**src/rtl/wave_gen.sv**
```systemverilog
// wave_gen: square/pulse/sawtooth/triangle generator whose config changes only at waveform wrap
// Ports:
//   base_freq        clock, all state changes on its rising edge
//   rst_n            asynchronous active-low reset
//   en               run enable; low holds phase and outputs at zero
//   load             strobe capturing mode/period/duty into the pending config
//   mode             0 square, 1 pulse, 2 sawtooth, 3 triangle
//   period           waveform length in clocks (0 = 2^PHASE_W, 1 = 2)
//   duty             pulse-mode high count in clocks
//   wave_out         registered sample, one clock behind the phase it shows
//   wrap             registered marker for the phase-0 sample
module wave_gen #(
  parameter int OUT_W   = 4,
  parameter int PHASE_W = 6
) (
  input  logic               base_freq,
  input  logic               rst_n,
  input  logic               en,
  input  logic               load,
  input  logic [1:0]         mode,
  input  logic [PHASE_W-1:0] period,
  input  logic [PHASE_W-1:0] duty,
  output logic [OUT_W-1:0]   wave_out,
  output logic               wrap
);
  logic [1:0]         mode_p, mode_a;
  logic [PHASE_W:0]   n_p, n_a, n_in;
  logic [PHASE_W-1:0] duty_p, duty_a, phase;
  logic [OUT_W-1:0]   f, tri_v;
  logic               last, take;
  // Period is held one bit wider so 2^PHASE_W is representable and wraps correctly
  assign n_in  = period == '0 ? {1'b1, {PHASE_W{1'b0}}}
               : period == PHASE_W'(1) ? (PHASE_W+1)'(2) : {1'b0, period};
  assign last  = {1'b0, phase} == n_a - (PHASE_W+1)'(1);
  // Active config is refreshed only between waveform periods or while idle; a
  // load on that same edge bypasses the pending registers
  assign take  = !en || last;
  assign tri_v = phase[PHASE_W-2 -: OUT_W];
  always_comb
    f = mode_a == 2'd0 ? (({1'b0, phase} < (n_a >> 1)) ? '0 : '1)
      : mode_a == 2'd1 ? ((phase < duty_a) ? '1 : '0)
      : mode_a == 2'd2 ? phase[PHASE_W-1 -: OUT_W]
      : (phase[PHASE_W-1] ? ~tri_v : tri_v);
  always_ff @(posedge base_freq or negedge rst_n)
    if (!rst_n) begin
      mode_p   <= '0;
      mode_a   <= '0;
      n_p      <= (PHASE_W+1)'(32);
      n_a      <= (PHASE_W+1)'(32);
      duty_p   <= PHASE_W'(16);
      duty_a   <= PHASE_W'(16);
      phase    <= '0;
      wave_out <= '0;
      wrap     <= 1'b0;
    end else begin
      if (load) begin
        mode_p <= mode;
        n_p    <= n_in;
        duty_p <= duty;
      end
      if (take) begin
        mode_a <= load ? mode : mode_p;
        n_a    <= load ? n_in : n_p;
        duty_a <= load ? duty : duty_p;
      end
      phase    <= take ? '0 : phase + PHASE_W'(1);
      wave_out <= en ? f : '0;
      wrap     <= en && phase == '0;
    end
endmodule
```
**config.mk**
```make
export PLATFORM = asap7
export DESIGN_NAME = wave_gen
export DESIGN_NICKNAME = d
export VERILOG_FILES = /design/src/rtl/wave_gen.sv
export SDC_FILE = /design/constraint.sdc
export NUM_CORES = 1
export LEC_CHECK = 0
export ABC_AREA = 1
export BUFFER_PORTS_ARGS = -buffer_cell BUFx3_ASAP7_75t_R
export CORE_MARGIN = 1
export CORE_UTILIZATION = 30
export CORNER = TC
export DETAILED_ROUTE_END_ITERATION = 10
export PLACE_DENSITY = 0.5
export SYNTH_ARGS = -nofsm -noshare
export SYNTH_HDL_FRONTEND = slang
export SYNTH_SLANG_ARGS = --single-unit
```
**constraint.sdc**
```tcl
# times in ps, capacitances in fF
create_clock -name base_freq -period 410 [get_ports base_freq]
set_input_delay 20.5 -clock base_freq [delete_from_list [all_inputs] [get_ports base_freq]]
set_output_delay 20.5 -clock base_freq [all_outputs]
set_load 1 [all_outputs]
```
### After elaboration in Yosys (flattened, before gate mapping)

Index checks and enable logic that the tools add are counted.

* register bits after elaboration: 41
* input bits: 18
* output and inout bits: 5
* word-level logic and storage cells: 37

* $add $sub $neg: 2
* order comparisons: 2
* eq/ne operators: 4
* mux-type cells: 13
* bitwise gates (word level): 1
* reductions and logical operators: 6

Operators by type and width (count)
* 2-to-1 mux 4 bit: 7
* 2-to-1 mux 6 bit: 3
* 2-to-1 mux 7 bit: 2
* zero test 6 bit: 2
* < comparator 6 bit: 2
* == test 6 x 7 -> 1 bit: 1
* subtractor 7 x 1 -> 7 bit, second input constant: 1
* adder 6 x 1 -> 6 bit, second input constant: 1
* == test 6 x 1 -> 1 bit, second input constant: 1
* inverter 4 bit: 1
* == test 2 x 1 -> 1 bit, second input constant: 1
* == test 2 bit, second input constant: 1
* zero test 2 bit: 1
* 2-to-1 mux 2 bit: 1
* logical AND 1 bit: 1
* zero test 1 bit: 1
* logical OR 1 bit: 1

### Depth between registers and ports, before layout

Gate-level depths: netlist of run 1.

* depth in word-level cells: 6
* depth in mapped cells: 11
* gate-level depth less buffers: 10

### Worst setup path before layout of run 1

Ideal clock, no wire load.

* kind: register to register
* from: register n_a[1]
* to: register n_a[2]
* setup time: 21.5 ps
* data arrival time: 310.5 ps
* required time: 388.5 ps
* slack: 78.0 ps
* cell stages (with the launch flop): 11
* buffers on the path: 1
* period minus slack after synthesis: 332.0 ps
* path through: DFFASRHQNx1 NAND2x2 NOR2x2 NAND2x2 OAI21x1 NAND2x1 NOR3x1 AOI21x1 BUFx12f NAND2x2 NAND2x2

* cells in the longest elaborated chain, start to end: 3

RTL lines
* start, declared: line 27 `logic [PHASE_W:0] n_p, n_a, n_in;`
* start signal, assigned: line 49 `n_a <= (PHASE_W+1)'(32);`
* start signal, assigned: line 63 `n_a <= load ? n_in : n_p;`
* subtractor 7 x 1 -> 7 bit: line 34 `assign last = {1'b0, phase} == n_a - (PHASE_W+1)'(1);`
* == test 6 x 7 -> 1 bit: line 34
* logical OR 1 bit: line 37 `assign take = !en || last;`

Every way passes these cells.
A chain may end at the register's enable or synchronous reset.

### Worst setup path after layout of run 1

Same ends and word-level chain as after synthesis.

==> impl_metrics.yaml, run 1 <==
timing:
  setup_viol: 0
  fin_setup_tns_ps: 0
  rsz0062_at_grt: "false"
  setup_ws_ps: 53.0
  fmax_mhz: 2800
  slew_viol_final: 0
  relSlewSlack_pct: 68.0
  tightest_slew_ps: 102
  hold_viol: 0
  skew_ps: 3.84
  period_share_pct: 87.1
  fin_crit_ps: 357
power_and_ir_drop:
  p_clk_share_pct: 23.5
  p_leak_nw: 30.8
  power.share.combinational_pct: 39.3
  p_switching_mw: 0.121
  power_density_nw_per_um2: 6500
  power_mw: 0.311
  sw_frac_of_total_pct: 39.0
  vdd_drop_max_v: 0.00183
  p_int_mw: 0.190
  seq_power_share_pct: 37.2
cts:
  cts_tree: "built"
  cts_sinks: 41
  insertion_delay_ps: 57
  cts_resized: 0
  clockBufferDepth: 2
  htreeDepth: 2
  cts_buffers: 5
  clk_pin_slew_worst_paths_ps: 25
  cts_root_buf: "BUFx4"
synthesis:
  yosys.area_share.simple_pct: 33.3
  yosysSeqAreaShare_pct: 39.7
  postSynthCellCount: 273
  yosysTopAreaCellShare_pct: 39.7
  yosysUniqueCellTypes: 31
  async_flop_share_pct: 100
  synthAdderAreaFrac_pct: 0
  syn_area_sq_um: 39.1
  synth_xor_area_share_pct: 4.13
  avgSynthCellArea_sq_um: 0.143
  synth_ff_type: "DFFASRHQNx1"
  yosysWarnings: 1
  ys_seq_elements: 41
  yosys.area.top_type: "DFFASRHQNx1"
  netlist_top_cells_area: "DFFASRHQNx1 (40%), NAND2x1 (8.7%), NAND2x2 (8.6%)"
  synth_comb_area_leader: "simple AND/OR/NAND/NOR gates"
  synth_compound_area_share_pct: 16.0
critical_path:
  regToRegSetupSlack_ps: 53
  rr_worst_depth: 10
  start_kind: "flop"
  required_ps: 450
  cp_data_arrival_time_ps: 397
  worstSetupPathType: "flop to flop"
  path_max_fanout: 12
  rr_endpoint: "n_a[2]"
  cp-end-kind: "flop"
  r2r_start: "n_a[1]"
hold_path:
  hold_path_class: "input pin to asynchronous set/reset pin"
run:
  drv_cap: 0
drt:
  wl_per_cell_um: 1.52
  drc: 0
  drt_pass1_iterations: 4
  routed_wl_um: 687
  dr_total_vias: 2488
  drtAntennaViolNets: 0
  dr.first_iter.drc_count: 52
  viasPerCell: 5.52
global_route:
  grt_pass1_vias: 2283
  gr-total-overflow: 0
  grt_usage_pct: 4.99
  grt_max_degree: 30
  grt_pass1_wl_um: 1140
floorplanning:
  fp.dieH_um: 13.4
  fp.dieW_um: 13.4
  core_sq_um: 129
  io_pins: 23
  row_count: 42
  dieArea_sq_um: 180
  start_util_pct: 30.3
layout:
  diodes: 0
  finalInstanceArea_sq_um: 47.9
  n_fill_cell: 651
  most-common-layout-cells: "DFFASRHQNx1 (41), TIEHIx1 (41), NAND2x1 (39), NOR2x1 (30), BUFx2 (30)"
  area_growth_pct: 22.3
  nets: 385
  finalNonFillerCells: 451
  drive_above_1_share_pct: 32.2
place:
  placed_area_sq_um: 44.9
  port_buffers: 22
  dpl.cell_count: 414
  place_ws_ps: 53.4
  place_hpwl_um: 496
  place_congestion: 0.544
status:
  status: "complete, no violations"
[per-stage QoR]
stage	hold WS, ps	utilization (%)
2_1_floorplan	-6.17	-
3_3_place_gp	47.2	34.8
3_5_place_dp	46.6	34.8
4_1_cts	0.0966	36.9
5_1_grt	0.223	37.1
6_report	2.53	37.1
[cell families (layout without fill, tap and decap cells)]
logic type	Yosys count	in the layout
AO/OA/AOI/OAI	57	57
XOR/XNOR	10	10
buffers and inverters	45	99
flip-flops	41	41
other	1	41
AND/OR/NAND/NOR	119	119
[cell usage after synthesis (2+ instances only)]
library cell	number
AND3x1	4
BUFx3	3
NOR2x1	30
AO22x1	4
AO221x1	2
INVx2	4
AND2x2	4
OAI21x1	12
DFFASRHQNx1	41
NAND2x1	39
INVx1	28
OR3x1	2
XNOR2x2	2
XOR2x2	7
AOI21x1	10
OA211x2	2
AO21x1	17
OA21x2	6
NAND3x1	7
BUFx2	9
NAND2x2	23
AOI22x1	3
NOR3x1	6
[what timing repair did]
action                                 CTS  global route
endpoints found under the hold margin   57             2
setup buffers                            0             0
hold buffers                            28             2
[cell type report]
type	count	area, sq um	area share (%)
multi-input combinational	186	20.9	43.7
sequential	41	15.5	32.5
timing repair buffer	60	4.93	10.3
tap	84	2.45	5.12
tie	41	1.79	3.75
inverter	32	1.46	3.05
clock buffer	6	0.714	1.49
clock inverter	1	0.0729	0.152
[worst max-delay path: stages (launching register included)]
cell	delay, ps
DFFASRHQNx1	83
NAND2x2	40
NOR3x2	35
NAND2x2	22
AOI21x1	21
INVx2	13
AOI21x1	11
AOI21x1	38
BUFx6f	42
NAND2x2	15
NAND2x2	11
[metal layers]
metal / wire length (um) / GRT usage, % / up-vias
M4: 40 / 1.78 / 10
M7: 0 / 0 / -
M1: - / - / 1010
M6: 0 / 0 / 0
M3: 327 / 9.44 / 70
M2: 306 / 12.0 / 1398
M5: 13 / 1.25 / 0
[worst max path at each step]
stage	slack, ps	startpoint	endpoint
floorplan	78	n_a[1]	n_a[2]
global placement	58	n_a[1]	n_a[6]
detailed placement	53	n_a[1]	duty_a[0]
CTS	51	n_a[1]	duty_a[0]
global route	40	n_a[1]	n_a[2]
finish	53	n_a[1]	n_a[2]
[power groups by stage]
stage               Clock (mW)  Combinational, mW  Sequential, mW
finish                  0.0731              0.122           0.116
CTS                     0.0763              0.123           0.116
detailed placement           0              0.118           0.119
global route            0.0791              0.130           0.117
floorplan                    0              0.103           0.116
global placement             0              0.118           0.118
[sequential cells by signal (all words and copies together) (netlist names)]
register,count
duty_a,6
duty_p,6
mode_a,2
mode_p,2
n_a,7
n_p,7
phase,6
wave_out,4
wrap,1
No activity file was read; power rests on OpenSTA's default activity.
==> run 2, diff against run 1 <==
Settings changed: BUFFER_PORTS_ARGS -buffer_cell BUFx3_ASAP7_75t_R to -buffer_cell BUFx2_ASAP7_75t_R, CTS_CLUSTER_DIAMETER set to 25.
==> run 2 against run 1 <==
Compared with the run above: first-iteration DRC count increased by 12%; power decreased by 1.1%; global-route usage decreased by 0.17 points; combinational power about the same; sequential share of layout area increased by 0.63 points; clock power about the same; die area unchanged; non-clock buffer count decreased by 9; the flow now finishes with violations (negative hold slack); sequential power about the same; clock-buffer cell count increased by 1; design area decreased by 1.9%; core utilization decreased by 0.71 points.
==> impl_metrics.yaml, run 2 (synthesis gave the netlist of run 1 again) <==
timing:
  setup_ws_ps: 53.1
  fin_crit_ps: 357
  setup_viol: 0
  period_share_pct: 87.1
  relSlewSlack_pct: 56.0
  rsz0062_at_grt: "false"
  hold_viol: 3
  fmax_mhz: 2800
  tightest_slew_ps: 141
  skew_ps: 3.11
  hold_ws_ps: -1.82
  slew_viol_final: 0
  fin_setup_tns_ps: 0
place:
  port_buffers: 22
  placed_area_sq_um: 44.7
  place_hpwl_um: 503
  place_ws_ps: 54.1
  place_congestion: 0.538
critical_path:
  cp_data_arrival_time_ps: 397
  crit_path_frequent_cell: "NAND2x2"
  crit_family: "simple AND/OR/NAND/NOR gates"
  critPathBufInv: 2
  r2r_start: "n_a[1]"
  path_max_fanout: 12
  required_ps: 450
  cpMaxStageDelayCell: "DFFASRHQNx1"
  max_stage_delay_ps: 82
  cp.depth: 10
  cp-end-kind: "flop"
  cp-startpoint: "n_a[1]"
  start_kind: "flop"
  rr_worst_depth: 10
  worstSetupPathType: "flop to flop"
  crit_chain: "NAND2x2 -> NOR3x2 -> NAND2x2 -> AOI21x1 -> INVx2 -> AOI21x1 -> AOI21x1 -> BUFx6f -> NAND2x2 -> NAND2x2"
drt:
  dr_total_vias: 2403
  viasPerCell: 5.42
  wl_m3_um: 317
  routed-wl-m4_um: 44
  drc: 0
  wl_m2_um: 291
  routed_wl_um: 664
  drtAntennaViolNets: 0
  drt_pass1_iterations: 2
  wl_per_cell_um: 1.50
  dr.first_iter.drc_count: 58
floorplanning:
  start_util_pct: 30.3
  fp.dieH_um: 13.4
  fp.dieW_um: 13.4
  row_count: 42
  dieArea_sq_um: 180
  core_sq_um: 129
  io_pins: 23
layout:
  drive_above_1_share_pct: 30.6
  area_growth_pct: 20.0
  fin_util_pct: 36.3
  most-common-layout-cells: "BUFx2 (43), DFFASRHQNx1 (41), TIEHIx1 (41), NAND2x1 (39), NOR2x1 (30)"
  diodes: 0
  finalInstanceArea_sq_um: 47.0
  layout_commonest_cell: "BUFx2"
  reg_top3: "n_a x7, n_p x7"
  nets: 376
  n_fill_cell: 633
global_route:
  gr-total-overflow: 0
  grt_usage_pct: 4.83
  grt_max_degree: 29
  grt_pass1_wl_um: 1110
  grt_pass1_vias: 2203
status:
  violations: "negative hold slack"
  status: "finished, violations left"
run:
  drv_cap: 0
power_and_ir_drop:
  power_mw: 0.308
  p_leak_nw: 29.4
  vdd_drop_max_v: 0.00201
  power_density_nw_per_um2: 6550
cts:
  cts_tree: "built"
  cts_sinks: 41
  clockBufferDepth: 2
  cts_root_buf: "BUFx4"
  clk_pin_slew_worst_paths_ps: 24
  htreeDepth: 2
  cts_buffers: 5
  insertion_delay_ps: 57
hold_path:
  hold_path_class: "input pin to asynchronous set/reset pin"
run 2: per-layer routing:
layer / part of all wire [%] / GRT usage (%) / vias up
M1: - / - / 993
M2: 44 / 11.5 / 1322
M3: 48 / 9.23 / 72
M4: 6.6 / 1.78 / 16
M5: 1.5 / 1.09 / 0
M6: 0 / 0 / 0
M7: 0 / 0 / -
run 2: power breakdown:
part / leakage [nW] / switching, mW / internal (mW)
clock: 0.981 / 0.0396 / 0.0336
sequential: 6.76 / 0.0116 / 0.104
combinational: 21.7 / 0.0691 / 0.0496
total: 29.4 / 0.120 / 0.187
run 2: per-stage QoR:
stage / std cells / hold WS [ps]
2_1_floorplan: 313 / -6.17
3_3_place_gp: 415 / 48.5
3_5_place_dp: 415 / 48.6
4_1_cts: 440 / 0.161
5_1_grt: 443 / 0.0656
6_report: 443 / -1.82
run 2: worst reg2reg max path, stage delays in order, from the launching register on:
cell	delay, ps
DFFASRHQNx1	82
NAND2x2	40
NOR3x2	36
NAND2x2	23
AOI21x1	21
INVx2	13
AOI21x1	11
AOI21x1	39
BUFx6f	42
NAND2x2	20
NAND2x2	11
run 2: layout make-up:
type	instances	area [sq um]	area share, %
Multi-Input combinational cell	186	20.9	44.6
Sequential cell	41	15.5	33.1
Timing Repair Buffer	51	3.97	8.44
Tap cell	84	2.45	5.22
Tie cell	41	1.79	3.82
Inverter	32	1.46	3.10
Clock buffer	7	0.758	1.61
Clock inverter	1	0.0729	0.155
run 2: repair_timing:
item	CTS	global route
gates resized for setup	0	0
hold buffers	17	3
endpoints found under the setup margin	0	0
setup buffers	0	0
endpoints found under the hold margin	41	3
run 2: worst paths after layout:
path	endpoint	slack (ps)
worst max-delay path	n_a[4]	53
worst min-delay path	wrap	-2
worst max register to register	n_a[4]	53
worst min register to register	n_p[6]	70
max in group asynchronous	duty_p[0]	330
min in group base_freq	duty_p[2]	2
==> run 3, diff against run 2 <==
Settings changed: CTS_BUF_LIST set to BUFx16f_ASAP7_75t_R.
==> run 3 against run 2 <==
Compared with the run above: the flow now finishes without violations; combinational power is 3% lower; highest routed layer unchanged; cell count is 4.5% lower; clock power is 84% higher; flip-flop and latch count stayed put; non-clock buffer count is 20 lower; maximum frequency is 0.14% higher; power is 19% higher; clock skew is 0.28 ps lower; first-iteration DRC count is 1.7% higher; die area stayed put; hold slack better by 4.1 ps.
==> impl_metrics.yaml, run 3 (synthesis gave the netlist of run 1 again) <==
drt:
  routed-wl-m4_um: 49
  viasPerCell: 5.48
  wl_m2_um: 284
  drtAntennaViolNets: 0
  dr_total_vias: 2319
  wl_m3_um: 308
  wl_per_cell_um: 1.54
  routed_wl_um: 653
  drt_pass1_iterations: 2
  drc: 0
  dr.first_iter.drc_count: 59
floorplanning:
  row_count: 42
  fp.dieH_um: 13.4
  io_pins: 23
  dieArea_sq_um: 180
  start_util_pct: 30.3
  fp.dieW_um: 13.4
  core_sq_um: 129
timing:
  slew_viol_final: 0
  fmax_mhz: 2810
  skew_ps: 2.84
  rsz0062_at_grt: "false"
  fin_setup_tns_ps: 0
  relSlewSlack_pct: 56.1
  period_share_pct: 86.9
  hold_viol: 0
  tightest_slew_ps: 141
  setup_viol: 0
  fin_crit_ps: 356
  setup_ws_ps: 53.6
layout:
  reg_top3: "n_a x7, n_p x7"
  most-common-layout-cells: "DFFASRHQNx1 (41), TIEHIx1 (41), NAND2x1 (39), NOR2x1 (30), INVx1 (29)"
  drive_above_1_share_pct: 26.3
  fin_util_pct: 36.0
  area_growth_pct: 18.7
  nets: 356
  diodes: 0
critical_path:
  path_max_fanout: 12
  start_kind: "flop"
  required_ps: 431
  crit_path_frequent_cell: "NAND2x2"
  crit_chain: "NAND2x2 -> NOR3x2 -> NAND2x2 -> AOI21x1 -> INVx2 -> AOI21x1 -> AOI21x1 -> BUFx6f -> NAND2x2 -> NAND2x2"
  cp-end-kind: "flop"
  max_stage_delay_ps: 78
  cp_data_arrival_time_ps: 377
  cpMaxStageDelayCell: "DFFASRHQNx1"
  worstSetupPathType: "flop to flop"
  regToRegSetupSlack_ps: 54
  crit_family: "simple AND/OR/NAND/NOR gates"
  critPathBufInv: 2
cts:
  htreeDepth: 2
  clk_pin_slew_worst_paths_ps: 12
  post-cts-setup-buffers: 0
  cts_tree: "built"
  insertion_delay_ps: 41
  cts_buffers: 5
  cts_sinks: 41
  cts_resized: 0
  cts_root_buf: "BUFx16f"
  clockBufferDepth: 2
  ctsHoldBuffers: 0
power_and_ir_drop:
  power_density_nw_per_um2: 7900
  p_leak_nw: 29.8
  sw_frac_of_total_pct: 35.0
  p_clk_share_pct: 36.7
  p_switching_mw: 0.128
  vdd_drop_max_v: 0.00274
  power_mw: 0.367
  p_int_mw: 0.238
  power.share.combinational_pct: 31.4
  seq_power_share_pct: 31.9
place:
  port_buffers: 22
  place_ws_ps: 54.1
  place_congestion: 0.538
  place_hpwl_um: 503
global_route:
  grt_pass1_vias: 2141
  grt_pass1_wl_um: 1090
  grt_usage_pct: 4.78
  grt_max_degree: 29
  gr-total-overflow: 0
run:
  drv_cap: 0
status:
  status: "complete, no violations"
hold_path:
  hold_path_class: "input pin to asynchronous set/reset pin"
-- run 3: cell count changes in the layout (fill, tap and decap cells not counted) --
cell / before / now
BUFx16f: 0 / 5
BUFx2: 43 / 22
BUFx4: 5 / 0
BUFx8: 1 / 0
INVx1: 28 / 29
INVx2: 4 / 5
-- run 3: worst register-to-register path, stage delays in order (launching register included) --
cell	delay [ps]
DFFASRHQNx1	78
NAND2x2	40
NOR3x2	36
NAND2x2	23
AOI21x1	21
INVx2	13
AOI21x1	11
AOI21x1	40
BUFx6f	42
NAND2x2	20
NAND2x2	11
-- run 3: power by group through the flow --
stage                     clock (mW)  sequential (mW)  combinational (mW)
after floorplan                    0            0.116               0.103
after global placement             0            0.118               0.117
after detailed placement           0            0.119               0.117
after CTS                      0.137            0.117               0.117
after global routing           0.141            0.118               0.123
final                          0.135            0.117               0.115
-- run 3: layout make-up --
type                            instances  area (sq um)
Multi-Input combinational cell        186          20.9
Tie cell                               41          1.79
Clock inverter                          3         0.175
Timing Repair Buffer                   31          2.51
Fill cell                             632          82.8
Sequential cell                        41          15.5
Clock buffer                            5          1.60
Tap cell                               84          2.45
Inverter                               32          1.46
-- run 3: final timing paths --
path	end	cells after the start	from
max	n_a[4]	10	n_a[1]
min	wrap	1	rst_n
max reg2reg	n_a[4]	10	n_a[1]
min reg2reg	n_p[1]	1	n_p[1]
max in group asynchronous	duty_p[0]	2	rst_n
min in group base_freq	duty_p[3]	2	duty[3]
-- run 3: stage by stage --
step                hold slack [ps]  std cells  instance area [sq um]
finish                         2.28        423                   46.5
detailed placement             48.6        415                   44.7
floorplan                     -6.17        313                   40.9
global route                   4.22        423                   46.5
global placement               48.5        415                   44.7
CTS                            3.39        423                   46.5
-- run 3: routing by layer --
layer  GRT usage, %  part of all wire, %
M2             11.4                   43
M3             8.99                   47
M4             1.91                  7.5
M5             1.16                  1.7
M6                0                    0
M7                0                    0
